This design was run with a modified .lib file in place of the original IHP SG13G2 PDK's. Gate delays, capacitances and power were changed (see the excerpt below), so these are not the results of the original IHP SG13G2. The PDK's .lef, .gds and wire RC files are unchanged.

File: src/rtl/ram_access_arbiter.sv
// Arbitrates a CPU port and a host loader port onto one 16x8 synchronous RAM.
// Optional round-robin tie-breaking is enabled by defining ARB_ROUND_ROBIN_EN.
module ram_access_arbiter (
  input  logic       clk_i,
  input  logic       resetn_i,
  input  logic       cpu_req_i,
  input  logic       cpu_we_i,
  input  logic [3:0] cpu_addr_i,
  input  logic [7:0] cpu_wdata_i,
  output logic       cpu_gnt_o,
  output logic       cpu_valid_o,
  output logic [7:0] cpu_rdata_o,
  input  logic       host_req_i,
  input  logic       host_we_i,
  input  logic [3:0] host_addr_i,
  input  logic [7:0] host_wdata_i,
  input  logic       host_lock_i,
  output logic       host_gnt_o,
  output logic       host_valid_o,
  output logic [7:0] host_rdata_o,
  output logic       cpu_halt_o,
  output logic       ram_en_o,
  output logic       ram_we_o,
  output logic [3:0] ram_addr_o,
  output logic [7:0] ram_wdata_o,
  input  logic [7:0] ram_rdata_i
);

  // state    | meaning
  // IDLE     | no access in flight, arbitrate between requesters
  // GNT_CPU  | CPU access on the RAM port this cycle
  // GNT_HOST | host access on the RAM port this cycle
  // LOCKED   | host holds the RAM for a burst, CPU halted
  typedef enum logic [1:0] {IDLE, GNT_CPU, GNT_HOST, LOCKED} state_e;

  state_e     state_q, state_d;
  logic       cpu_gnt_q, cpu_gnt_d;
  logic       host_gnt_q, host_gnt_d;
  logic       cpu_valid_q, cpu_valid_d;
  logic       host_valid_q, host_valid_d;
  logic [7:0] cpu_rdata_q, cpu_rdata_d;
  logic [7:0] host_rdata_q, host_rdata_d;
  logic       cpu_halt_q, cpu_halt_d;
  logic       ram_en_q, ram_en_d;
  logic       ram_we_q, ram_we_d;
  logic [3:0] ram_addr_q, ram_addr_d;
  logic [7:0] ram_wdata_q, ram_wdata_d;
  logic       grant_cpu, grant_host;
  logic       host_wins_tie;

`ifdef ARB_ROUND_ROBIN_EN
  logic last_host_q, last_host_d;

  assign host_wins_tie = !last_host_q;
  assign last_host_d   = grant_host ? 1'b1 : (grant_cpu ? 1'b0 : last_host_q);

  always_ff @(posedge clk_i) begin
    if (!resetn_i) last_host_q <= 1'b1;
    else           last_host_q <= last_host_d;
  end
`else
  assign host_wins_tie = 1'b1;
`endif

  always_ff @(posedge clk_i) begin
    if (!resetn_i) begin
      state_q      <= IDLE;
      cpu_gnt_q    <= 1'b0;
      host_gnt_q   <= 1'b0;
      cpu_valid_q  <= 1'b0;
      host_valid_q <= 1'b0;
      cpu_rdata_q  <= 8'h00;
      host_rdata_q <= 8'h00;
      cpu_halt_q   <= 1'b0;
      ram_en_q     <= 1'b0;
      ram_we_q     <= 1'b0;
      ram_addr_q   <= 4'h0;
      ram_wdata_q  <= 8'h00;
    end else begin
      state_q      <= state_d;
      cpu_gnt_q    <= cpu_gnt_d;
      host_gnt_q   <= host_gnt_d;
      cpu_valid_q  <= cpu_valid_d;
      host_valid_q <= host_valid_d;
      cpu_rdata_q  <= cpu_rdata_d;
      host_rdata_q <= host_rdata_d;
      cpu_halt_q   <= cpu_halt_d;
      ram_en_q     <= ram_en_d;
      ram_we_q     <= ram_we_d;
      ram_addr_q   <= ram_addr_d;
      ram_wdata_q  <= ram_wdata_d;
    end
  end

  always_comb begin
    state_d      = state_q;
    grant_cpu    = 1'b0;
    grant_host   = 1'b0;
    cpu_gnt_d    = 1'b0;
    host_gnt_d   = 1'b0;
    ram_en_d     = 1'b0;
    ram_we_d     = 1'b0;
    ram_addr_d   = ram_addr_q;
    ram_wdata_d  = ram_wdata_q;
    // ram_we_q still holds the captured write flag during a grant cycle
    cpu_valid_d  = (state_q == GNT_CPU) && !ram_we_q;
    host_valid_d = (state_q == GNT_HOST) && !ram_we_q;
    cpu_rdata_d  = cpu_valid_q ? ram_rdata_i : cpu_rdata_q;
    host_rdata_d = host_valid_q ? ram_rdata_i : host_rdata_q;

    case (state_q)
      IDLE: begin
        if (host_req_i && (!cpu_req_i || host_wins_tie)) grant_host = 1'b1;
        else if (cpu_req_i)                               grant_cpu  = 1'b1;
      end
      GNT_CPU:  state_d = IDLE;
      GNT_HOST: state_d = host_lock_i ? LOCKED : IDLE;
      LOCKED: begin
        if (host_req_i)        grant_host = 1'b1;
        else if (!host_lock_i) state_d    = IDLE;
      end
      default:  state_d = IDLE;
    endcase

    if (grant_cpu) begin
      state_d     = GNT_CPU;
      cpu_gnt_d   = 1'b1;
      ram_en_d    = 1'b1;
      ram_we_d    = cpu_we_i;
      ram_addr_d  = cpu_addr_i;
      ram_wdata_d = cpu_wdata_i;
    end else if (grant_host) begin
      state_d     = GNT_HOST;
      host_gnt_d  = 1'b1;
      ram_en_d    = 1'b1;
      ram_we_d    = host_we_i;
      ram_addr_d  = host_addr_i;
      ram_wdata_d = host_wdata_i;
    end

    cpu_halt_d = (state_d == LOCKED) || ((state_d == GNT_HOST) && (state_q == LOCKED));
  end

  assign cpu_gnt_o    = cpu_gnt_q;
  assign host_gnt_o   = host_gnt_q;
  assign cpu_valid_o  = cpu_valid_q;
  assign host_valid_o = host_valid_q;
  // RAM data only arrives in the valid cycle itself, so it is forwarded then and held afterwards
  assign cpu_rdata_o  = cpu_valid_q ? ram_rdata_i : cpu_rdata_q;
  assign host_rdata_o = host_valid_q ? ram_rdata_i : host_rdata_q;
  assign cpu_halt_o   = cpu_halt_q;
  assign ram_en_o     = ram_en_q;
  assign ram_we_o     = ram_we_q;
  assign ram_addr_o   = ram_addr_q;
  assign ram_wdata_o  = ram_wdata_q;

endmodule

File: config.mk
export PLATFORM = ihp-sg13g2
export DESIGN_NAME = ram_access_arbiter
export DESIGN_NICKNAME = d
export VERILOG_FILES = /design/src/rtl/ram_access_arbiter.sv
export SDC_FILE = /design/constraint.sdc
export NUM_CORES = 1
export LEC_CHECK = 0
export ABC_CLOCK_PERIOD_IN_PS = 1180
export BUFFER_PORTS_ARGS = -buffer_cell sg13g2_buf_4
export CAP_MARGIN = 30
export CORE_MARGIN = 35
export CORE_UTILIZATION = 34
export CTS_CLUSTER_DIAMETER = 60
export DETAILED_ROUTE_END_ITERATION = 12
export HOLD_SLACK_MARGIN = 0.05
export LIB_FILES = /design/modified/sg13g2_stdcell_typ_1p20V_25C.lib
export PLACE_DENSITY = 0.69
export SKIP_CTS_REPAIR_TIMING = 1
export SYNTH_ARGS = -nofsm -noshare
export SYNTH_HDL_FRONTEND = slang
export SYNTH_SLANG_ARGS = --single-unit
File: constraint.sdc
create_clock -name clk_i -period 1.18 [get_ports clk_i]
set_clock_uncertainty 0.05 [all_clocks]
set_input_delay 0.236 -clock clk_i [delete_from_list [all_inputs] [get_ports clk_i]]
set_output_delay 0.236 -clock clk_i [all_outputs]
set_load 0.005 [all_outputs]
File: ihp-sg13g2_excerpts/config.mk
# From ihp-sg13g2/config.mk (excerpt)
# The design's config.mk overrides what is set with ?=.
export DONT_USE_CELLS += \
sg13g2_lgcp_1 \
sg13g2_sighold \
sg13g2_slgcp_1 \
sg13g2_dfrbp_2
export CORE_MARGIN ?= 17.5
export PLACE_DENSITY ?= 0.65
export MIN_ROUTING_LAYER    ?= Metal2
export MAX_ROUTING_LAYER    ?= Metal5
File: ihp-sg13g2_excerpts/tech.lef
# From ihp-sg13g2/lef/sg13g2_tech.lef (excerpt)
LAYER Metal2
  TYPE ROUTING ;
  DIRECTION VERTICAL ;
  PITCH 0.48 ;
  WIDTH 0.20 ;
END Metal2
LAYER Metal3
  TYPE ROUTING ;
  DIRECTION HORIZONTAL ;
  PITCH 0.42 ;
  WIDTH 0.20 ;
END Metal3
LAYER Metal4
  TYPE ROUTING ;
  DIRECTION VERTICAL ;
  PITCH 0.48 ;
  WIDTH 0.20 ;
END Metal4
LAYER Metal5
  TYPE ROUTING ;
  DIRECTION HORIZONTAL ;
  PITCH 0.42 ;
  WIDTH 0.20 ;
END Metal5
# From ihp-sg13g2/lef/sg13g2_stdcell.lef (excerpt)
SITE CoreSite
  CLASS CORE ;
  SIZE 0.48 BY 3.78 ;
END CoreSite
File: ihp-sg13g2_excerpts/setRC.tcl
# From ihp-sg13g2/setRC.tcl (excerpt)
# Resistance in kohm and capacitance in pF, per um of wire. Final timing uses extracted values instead.
set_layer_rc -layer Metal2 -resistance 2.53519E-03 -capacitance 1.69121E-04
set_layer_rc -layer Metal3 -resistance 1.54329E-03 -capacitance 1.82832E-04
set_layer_rc -layer Metal4 -resistance 6.31424E-04 -capacitance 1.66454E-04
set_layer_rc -layer Metal5 -resistance 6.84051E-04 -capacitance 8.57431E-05
set_wire_rc -signal -resistance 2.07259E-03 -capacitance 1.73072E-04
set_wire_rc -clock -resistance 2.48603E-03 -capacitance 1.44812E-04
File: ihp-sg13g2_excerpts/modified/cells.lib
/* modified .lib (not the original values) */
/* An excerpt, not the whole library; the values are the modified ones that the flow read. It holds,
   for a selection of cell families, the type with the most total area after synthesis. Some cells
   of the worst setup path after layout are included. Some of that path's arcs have their delay
   table, with only the index points near the path's slews and loads. Where several tables fit an
   arc's edges, the slowest sets its delay; tables that set no delay on this path are left out.
   Further tables are examples, with their first few index points only. Other cells, attributes and
   tables are omitted. */
/* /design/modified/sg13g2_stdcell_typ_1p20V_25C.lib (modified) */
library (sg13g2_stdcell_typ_1p20V_25C) {
  delay_model : table_lookup;
  capacitive_load_unit (1,pf);
  leakage_power_unit : "1pW";
  time_unit : "1ns";
  voltage_unit : "1V";
  nom_voltage : 1.2;
  power_lut_template (POWER_7x7ds1) {
    variable_1 : input_transition_time;
    variable_2 : total_output_net_capacitance;
  }
  lu_table_template (TIMING_DELAY_7x7ds1) {
    variable_1 : input_net_transition;
    variable_2 : total_output_net_capacitance;
  }
  power_lut_template (passive_POWER_7x1ds1) {
    variable_1 : input_transition_time;
  }
  cell (sg13g2_a21oi_1) {
    area : 9.072;
    cell_leakage_power : 137.372;
    pin (Y) {
      direction : "output";
      function : "!((A1*A2)+B1)";
      timing () {
        related_pin : "A1";
        timing_sense : negative_unate;
        timing_type : combinational;
        cell_rise (TIMING_DELAY_7x7ds1) {
          index_1 ("0.0186, 0.0966, 0.174");
          index_2 ("0.001, 0.0234, 0.039");
          values ( \
            "0.0530085, 0.201934, 0.303672", \
            "0.082092, 0.238613, 0.340829", \
            "0.0980124, 0.269451, 0.372968" \
          );
        }
      }
    }
    pin (A1) {
      direction : "input";
      capacitance : 0.0029235;
    }
    pin (A2) {
      direction : "input";
      capacitance : 0.00295801;
    }
    pin (B1) {
      direction : "input";
      capacitance : 0.00279194;
    }
  }
  cell (sg13g2_and2_1) {
    area : 9.072;
    cell_leakage_power : 174.765;
    pin (X) {
      direction : "output";
      function : "(A*B)";
      timing () {
        related_pin : "A";
        timing_sense : positive_unate;
        timing_type : combinational;
        cell_rise (TIMING_DELAY_7x7ds1) {
          index_1 ("0.0186, 0.0966");
          index_2 ("0.001, 0.0234");
          values ( \
            "0.0729272, 0.14859", \
            "0.108336, 0.18507" \
          );
        }
      }
    }
    pin (A) {
      direction : "input";
      capacitance : 0.00241543;
    }
    pin (B) {
      direction : "input";
      capacitance : 0.00240931;
    }
  }
  cell (sg13g2_buf_4) {
    area : 14.5152;
    pin (X) {
      direction : "output";
      function : "A";
      timing () {
        related_pin : "A";
        timing_sense : positive_unate;
        timing_type : combinational;
        cell_fall (TIMING_DELAY_7x7ds1) {
          index_1 ("0.0186, 0.0966");
          index_2 ("0.001, 0.0936");
          values ( \
            "0.0843002, 0.170972", \
            "0.134791, 0.222824" \
          );
        }
      }
    }
    pin (A) {
      direction : "input";
      capacitance : 0.00325789;
    }
  }
  cell (sg13g2_buf_8) {
    area : 23.5872;
    cell_leakage_power : 824.301;
    pin (X) {
      direction : "output";
      function : "A";
      timing () {
        related_pin : "A";
        timing_sense : positive_unate;
        timing_type : combinational;
        cell_rise (TIMING_DELAY_7x7ds1) {
          index_1 ("0.0186, 0.0966");
          index_2 ("0.001, 0.1872");
          values ( \
            "0.075425, 0.17376", \
            "0.126466, 0.226388" \
          );
        }
      }
    }
    pin (A) {
      direction : "input";
      capacitance : 0.00753789;
    }
  }
  cell (sg13g2_dfrbpq_1) {
    area : 48.9888;
    cell_leakage_power : 536.042;
    pin (Q) {
      direction : "output";
      function : "IQ";
    }
    pin (CLK) {
      direction : "input";
      capacitance : 0.00210496;
      internal_power () {
        rise_power (passive_POWER_7x1ds1) {
          index_1 ("0.0186, 0.0966");
          values ( \
            "0.00839557, 0.00810198" \
          );
        }
      }
    }
    pin (D) {
      direction : "input";
      capacitance : 0.00107891;
    }
    pin (RESET_B) {
      direction : "input";
      capacitance : 0.00386586;
    }
    ff (IQ,IQN) {
      clear : "RESET_B'";
      clocked_on : "CLK";
      next_state : "D";
    }
  }
  cell (sg13g2_dfrbpq_2) {
    area : 50.8032;
    pin (Q) {
      direction : "output";
      function : "IQ";
      timing () {
        related_pin : "CLK";
        timing_sense : non_unate;
        timing_type : rising_edge;
        cell_rise (TIMING_DELAY_7x7ds1) {
          index_1 ("0.0186, 0.0966, 0.174");
          index_2 ("0.001, 0.0468");
          values ( \
            "0.185902, 0.265562", \
            "0.227581, 0.307231", \
            "0.256094, 0.335726" \
          );
        }
      }
    }
    pin (CLK) {
      direction : "input";
      capacitance : 0.00211209;
    }
    pin (D) {
      direction : "input";
      capacitance : 0.00108169;
    }
    pin (RESET_B) {
      direction : "input";
      capacitance : 0.00389935;
    }
    ff (IQ,IQN) {
      clear : "RESET_B'";
      clocked_on : "CLK";
      next_state : "D";
    }
  }
  cell (sg13g2_inv_1) {
    area : 5.4432;
    cell_leakage_power : 60.4831;
    pin (Y) {
      direction : "output";
      function : "!(A)";
      timing () {
        related_pin : "A";
        timing_sense : negative_unate;
        timing_type : combinational;
        cell_rise (TIMING_DELAY_7x7ds1) {
          index_1 ("0.0186, 0.0966, 0.174");
          index_2 ("0.001, 0.0234");
          values ( \
            "0.0320809, 0.132439", \
            "0.0621401, 0.198711", \
            "0.0771565, 0.251207" \
          );
        }
      }
    }
    pin (A) {
      direction : "input";
      capacitance : 0.0031542;
    }
  }
  cell (sg13g2_mux2_1) {
    area : 18.144;
    cell_leakage_power : 273.436;
    pin (X) {
      direction : "output";
      function : "(!S*A0)+(S*A1)";
      timing () {
        related_pin : "S";
        timing_sense : negative_unate;
        timing_type : combinational;
        when : "(A0 * !A1)";
        cell_fall (TIMING_DELAY_7x7ds1) {
          index_1 ("0.0186, 0.0966");
          index_2 ("0.001, 0.0234, 0.039");
          values ( \
            "0.159398, 0.235387, 0.276933", \
            "0.197791, 0.273697, 0.315383" \
          );
        }
      }
      internal_power () {
        related_pin : "S";
        rise_power (POWER_7x7ds1) {
          index_1 ("0.0186, 0.0966, 0.174");
          index_2 ("0.001, 0.0234, 0.039");
          values ( \
            "0.00653527, 0.00680931, 0.00682911", \
            "0.00646951, 0.00672965, 0.00677169", \
            "0.00644705, 0.00665621, 0.00670056" \
          );
        }
      }
    }
    pin (A0) {
      direction : "input";
      capacitance : 0.00214102;
    }
    pin (A1) {
      direction : "input";
      capacitance : 0.00222115;
    }
    pin (S) {
      direction : "input";
      capacitance : 0.00388874;
    }
  }
  cell (sg13g2_nand3b_1) {
    area : 12.7008;
    cell_leakage_power : 170.845;
    pin (Y) {
      direction : "output";
      function : "!(!A_N*B*C)";
      timing () {
        related_pin : "A_N";
        timing_sense : positive_unate;
        timing_type : combinational;
        cell_rise (TIMING_DELAY_7x7ds1) {
          index_1 ("0.0186, 0.0966");
          index_2 ("0.001, 0.0234, 0.039");
          values ( \
            "0.0686349, 0.149375, 0.20354", \
            "0.110434, 0.191965, 0.246312" \
          );
        }
      }
    }
    pin (A_N) {
      direction : "input";
      capacitance : 0.00224479;
    }
    pin (B) {
      direction : "input";
      capacitance : 0.00300282;
    }
    pin (C) {
      direction : "input";
      capacitance : 0.00301974;
    }
  }
  cell (sg13g2_nor2_1) {
    area : 7.2576;
    cell_leakage_power : 133.507;
    pin (Y) {
      direction : "output";
      function : "!(A+B)";
      timing () {
        related_pin : "A";
        timing_sense : negative_unate;
        timing_type : combinational;
        cell_rise (TIMING_DELAY_7x7ds1) {
          index_1 ("0.0186, 0.0966");
          index_2 ("0.001, 0.0234");
          values ( \
            "0.0599855, 0.247271", \
            "0.0938232, 0.291777" \
          );
        }
      }
    }
    pin (A) {
      direction : "input";
      capacitance : 0.00352719;
    }
    pin (B) {
      direction : "input";
      capacitance : 0.00338611;
    }
  }
  cell (sg13g2_o21ai_1) {
    area : 9.072;
    cell_leakage_power : 233.018;
    pin (Y) {
      direction : "output";
      function : "!((A1+A2)*B1)";
      timing () {
        related_pin : "A1";
        timing_sense : negative_unate;
        timing_type : combinational;
        cell_rise (TIMING_DELAY_7x7ds1) {
          index_1 ("0.0186, 0.0966, 0.174");
          index_2 ("0.001, 0.0234, 0.039");
          values ( \
            "0.0701836, 0.234808, 0.347533", \
            "0.100116, 0.268834, 0.381856", \
            "0.119578, 0.297953, 0.411389" \
          );
        }
      }
      internal_power () {
        related_pin : "B1";
        rise_power (POWER_7x7ds1) {
          index_1 ("0.0186, 0.0966, 0.174");
          index_2 ("0.001, 0.0234, 0.039");
          values ( \
            "0.00127734, 0.0016647, 0.00165895", \
            "0.00116167, 0.00148667, 0.00151607", \
            "0.0012735, 0.00137757, 0.00148041" \
          );
        }
      }
    }
    pin (A1) {
      direction : "input";
      capacitance : 0.00262981;
    }
    pin (A2) {
      direction : "input";
      capacitance : 0.00260567;
    }
    pin (B1) {
      direction : "input";
      capacitance : 0.00250351;
    }
  }
  cell (sg13g2_or2_1) {
    area : 9.072;
    cell_leakage_power : 152.81;
    pin (X) {
      direction : "output";
      function : "(A+B)";
      timing () {
        related_pin : "A";
        timing_sense : positive_unate;
        timing_type : combinational;
        cell_rise (TIMING_DELAY_7x7ds1) {
          index_1 ("0.0186, 0.0966, 0.174");
          index_2 ("0.001, 0.0234, 0.039");
          values ( \
            "0.059185, 0.128458, 0.174063", \
            "0.0982069, 0.168029, 0.21369", \
            "0.123372, 0.194107, 0.239724" \
          );
        }
      }
    }
    pin (A) {
      direction : "input";
      capacitance : 0.00283906;
    }
    pin (B) {
      direction : "input";
      capacitance : 0.00264169;
    }
  }
  cell (sg13g2_tiehi) {
    area : 7.2576;
    cell_leakage_power : 96.9704;
    pin (L_HI) {
      direction : "output";
      function : "1";
    }
  }
}
# results with the modified .lib
* Cells and area after synthesis, for the excerpt's cell types
** Cells by type
- dfrbpq_1 :: count 37, total area 1812.6 um^2
- mux2_1 :: count 16, total area 290.3 um^2
- o21ai_1 :: count 26, total area 235.9 um^2
- and2_1 :: count 17, total area 154.2 um^2
- nand3b_1 :: count 12, total area 152.4 um^2
- a21oi_1 :: count 13, total area 117.9 um^2
- buf_8 :: count 3, total area 70.8 um^2
- inv_1 :: count 4, total area 21.8 um^2
- nor2_1 :: count 3, total area 21.8 um^2
- or2_1 :: count 1, total area 9.1 um^2
- tiehi :: count 1, total area 7.3 um^2
- types not in the excerpt (8) :: count 25, total area 210.5 um^2
- total :: count 158, total area 3104.4 um^2

* Cell delays on the worst setup path of the routed design
With extracted wires. A load is pins plus wire; the timer also models wire resistance, so a delay can differ from the table's value at that load.
** Start of the path
- Path type :: register -> output
- Launch clock arrival :: 0.3017 ns
** Arc by arc
- dfrbpq_2 :: pins CLK -> Q, edges rise -> rise, wire delay to the input 0.0000 ns, input transition 0.0492 ns, fanout 2, load 0.0108 pF, cell delay 0.2192 ns, output arrival 0.5209 ns
- buf_8 :: pins A -> X, edges rise -> rise, wire delay to the input 0.0001 ns, input transition 0.0401 ns, fanout 8, load 0.0537 pF, cell delay 0.1168 ns, output arrival 0.6378 ns
- mux2_1 :: pins S -> X, edges rise -> fall, wire delay to the input 0.0007 ns, input transition 0.0529 ns, fanout 2, load 0.0085 pF, cell delay 0.2018 ns, output arrival 0.8402 ns
- buf_4 :: pins A -> X, edges fall -> fall, wire delay to the input 0.0001 ns, input transition 0.0566 ns, fanout 1, load 0.0090 pF, cell delay 0.1165 ns, output arrival 0.9568 ns
** End of the path
- Arrival time :: 0.9570 ns
- Data required time :: 0.8940 ns
- Path slack :: -0.0630 ns

# results with the modified .lib
==> impl_metrics.json <==
{
  "failed_checks": "negative setup slack",
  "cap_violations": 0,
  "synth-warning-count": 1,
  "global_route_wire_length_before_repair_um": 10930,
  "cellInternalPower_mw": 1.928,
  "timing.hold.worst.class": "in2reg",
  "placement.setup.worst_slack_ns": -0.01406,
  "cts.path.max_buffers": 2,
  "pins_over_their_fanout_limit": 0,
  "powerDensity_nw_per_um2": 489.3,
  "grt_setup_unrepaired": "yes",
  "first_pass_iters": 4,
  "worst-slew-pin-transition_ns": 0.2511,
  "startpoint_to_endpoint_class_of_the_critical_path": "reg2out",
  "layout-drive-gt1-share_pct": 33.66,
  "clock_sinks": 37,
  "dpl-instance-area_um2": 4492,
  "ioPinCount": 74,
  "io_buffers": 73,
  "total_leakage_power_nw": 417.9,
  "netlist_instances": 158,
  "final_cell_mix": "83 x buf_4, 37 x tiehi, 33 x dfrbpq_1",
  "power.share.clock_pct": 22.6,
  "finalWeightedCongestion": 0.5539,
  "finalHoldViolCount": 0,
  "post_synth.cell_area_avg_um2": 19.65,
  "timing.final.crit_period_ns": 1.243,
  "irDropWorstVdd_mv": 3.431,
  "core_area_um2": 8622,
  "die_width_um": 165.6,
  "die-height_um": 165.6,
  "initial_utilization_pct": 36.01,
  "ys_ff_latch": 37,
  "dieArea_um2": 27410,
  "critPathLaunchType": "flip-flop",
  "result_of_the_run": "finished, violations left",
  "synth_top_area_share_pct": 58.39,
  "arrival_ns": 0.96,
  "logic_pwr_share_pct": 18.0,
  "synth_cell_types": 19,
  "fin_worst_hold_slack_ns": 0.07902,
  "cp-end-kind": "primary output",
  "critPathMaxFanout": 8,
  "core.rowCount": 24,
  "postRouteWirelength_um": 7958,
  "post_synth_instance_area_um2": 3104,
  "achievable-frequency_ghz": 0.8045,
  "power.switching_fraction_pct": 18.55,
  "finish.instance_area_um2": 4839,
  "synth.area.top_cells": "dfrbpq_1 58%, mux2_1 9.4%, o21ai_1 7.6%, and2_1 5.0%, nand3b_1 4.9%",
  "ant_nets": 0,
  "grt_pass1_vias": 1527,
  "postLayoutSetupSlackWorst_ns": -0.06295,
  "seq_power_share_pct": 59.3,
  "cts_tree": "built",
  "report.final.slew_viol_count": 0,
  "final_common_cell": "buf_4",
  "cts-buffers-inserted": 9,
  "fillCellCount": 484,
  "insertion_delay_to_the_later_sink_of_the_worst_skew_pair_ns": 0.30,
  "grt_antenna_before_repair": 0,
  "finalNetCount": 347,
  "drcViolationCount": 0,
  "h-tree-depth": 3,
  "synth_area_leader_cell": "dfrbpq_1",
  "post_route_setup_tns_ns": -0.8653,
  "layout-area-overhead-vs-synth_pct": 55.87,
  "switching_power_mw": 0.4392,
  "layout_worst_path_cycle_share_pct": 105.3,
  "globalRouteOverflowTotal": 0,
  "number_of_setup_violations_in_the_final_report": 16,
  "largest_net_degree_at_the_start_of_global_routing": 9,
  "via_count": 1450,
  "dp_hpwl_um": 6691,
  "n_antenna_cell": 0,
  "total_power_mw": 2.367,
  "ys_seq_area_share_pct": 58.39,
  "worst-endpoint-required_ns": 0.89,
  "detailedRoute.firstIterationViolations": 78,
  "wl_per_cell_um": 25.75,
  "post_drt_via_cell_ratio": 4.693,
  "n_tap_cell": 0,
  "grt_use_total_pct": 3.934,
  "worst_setup_hold_path_clk_slew_ns": 0.05,
  "clock_tree.root_cell": "buf_4",
  "slew-limit-headroom_pct": 89.99
}
-- synthesized netlist by cell type --
cell      number
buf_1          6
nand3_1        2
and2_1        17
nor2_1         3
nand2b_1       3
buf_8          3
a21oi_1       13
inv_1          4
nor2_2         1
nand2_1        7
buf_2          4
o21ai_1       26
nor2b_2        1
tiehi          1
nand4_1        1
nand3b_1      12
mux2_1        16
dfrbpq_1      37
or2_1          1
-- metal layers --
metal / track usage [%] / share of wire [%] / routed length, um / vias up
Metal5: 0 / 0 / 0 / -
Metal4: 0 / 0.97 / 77 / 0
Metal3: 7.706 / 53 / 4178 / 12
Metal2: 8.015 / 47 / 3702 / 604
Metal1: - / - / - / 834
-- critical path, cell delays in order, from the launching register on --
cell and delay (ns):
dfrbpq_2 0.22, buf_8 0.12, mux2_1 0.20, buf_4 0.12
-- through the flow --
stage | utilization (%) | cells
6_report | 56.12 | 309
5_1_grt | 56.12 | 309
4_1_cts | 53.94 | 288
3_5_place_dp | 52.10 | 276
3_3_place_gp | 52.10 | 276
2_1_floorplan | - | 194
-- power by group through the flow --
stage	sequential (mW)	combinational, mW	clock, mW
after CTS	1.40	0.403	0.555
after floorplan	1.42	0.170	0
after global placement	1.42	0.397	0
after global routing	1.41	0.475	0.609
after detailed placement	1.42	0.401	0
final	1.40	0.427	0.536
-- sequential cells by signal, indices dropped and copies added (netlist names), 2 cells and up --
| signal | flops |
|---|---|
| state_q | 2 |
| cpu_rdata_q | 8 |
| host_rdata_q | 8 |
| ram_wdata_o | 8 |
| ram_addr_o | 4 |
-- final cells by class --
| cell class | count | area [um2] | share of cell area (%) |
|---|---|---|---|
| multi-input combinational | 103 | 1112 | 22.98 |
| timing repair buffer | 116 | 1459 | 30.15 |
| clock buffer | 12 | 157.9 | 3.262 |
| tie | 37 | 268.5 | 5.549 |
| inverter | 4 | 21.77 | 0.4499 |
| sequential | 37 | 1820 | 37.61 |
-- kinds of logic after synthesis --
group | Yosys count | synth area share, %
DFF | 37 | 58.39
other | 1 | 0.2338
AOI/OAI and AO/OA | 39 | 11.40
and+or+nand+nor | 48 | 15.08
buffers and inverters | 17 | 5.552
muxes | 16 | 9.351
-- path summary, 6_finish.rpt --
check	slack [ns]	cells after the start	end	from
max	-0.06	3	host_rdata_o[7]	host_valid_o$_SDFF_PN0_
min	0.08	3	ram_we_o$_SDFF_PN0_	cpu_we_i
max reg2reg	0.03	5	ram_addr_o[3]$_SDFFE_PN0P_	state_q[0]$_SDFF_PN0_
min reg2reg	0.32	2	ram_addr_o[0]$_SDFFE_PN0P_	ram_addr_o[0]$_SDFFE_PN0P_
(Power assumes the default switching activity.)
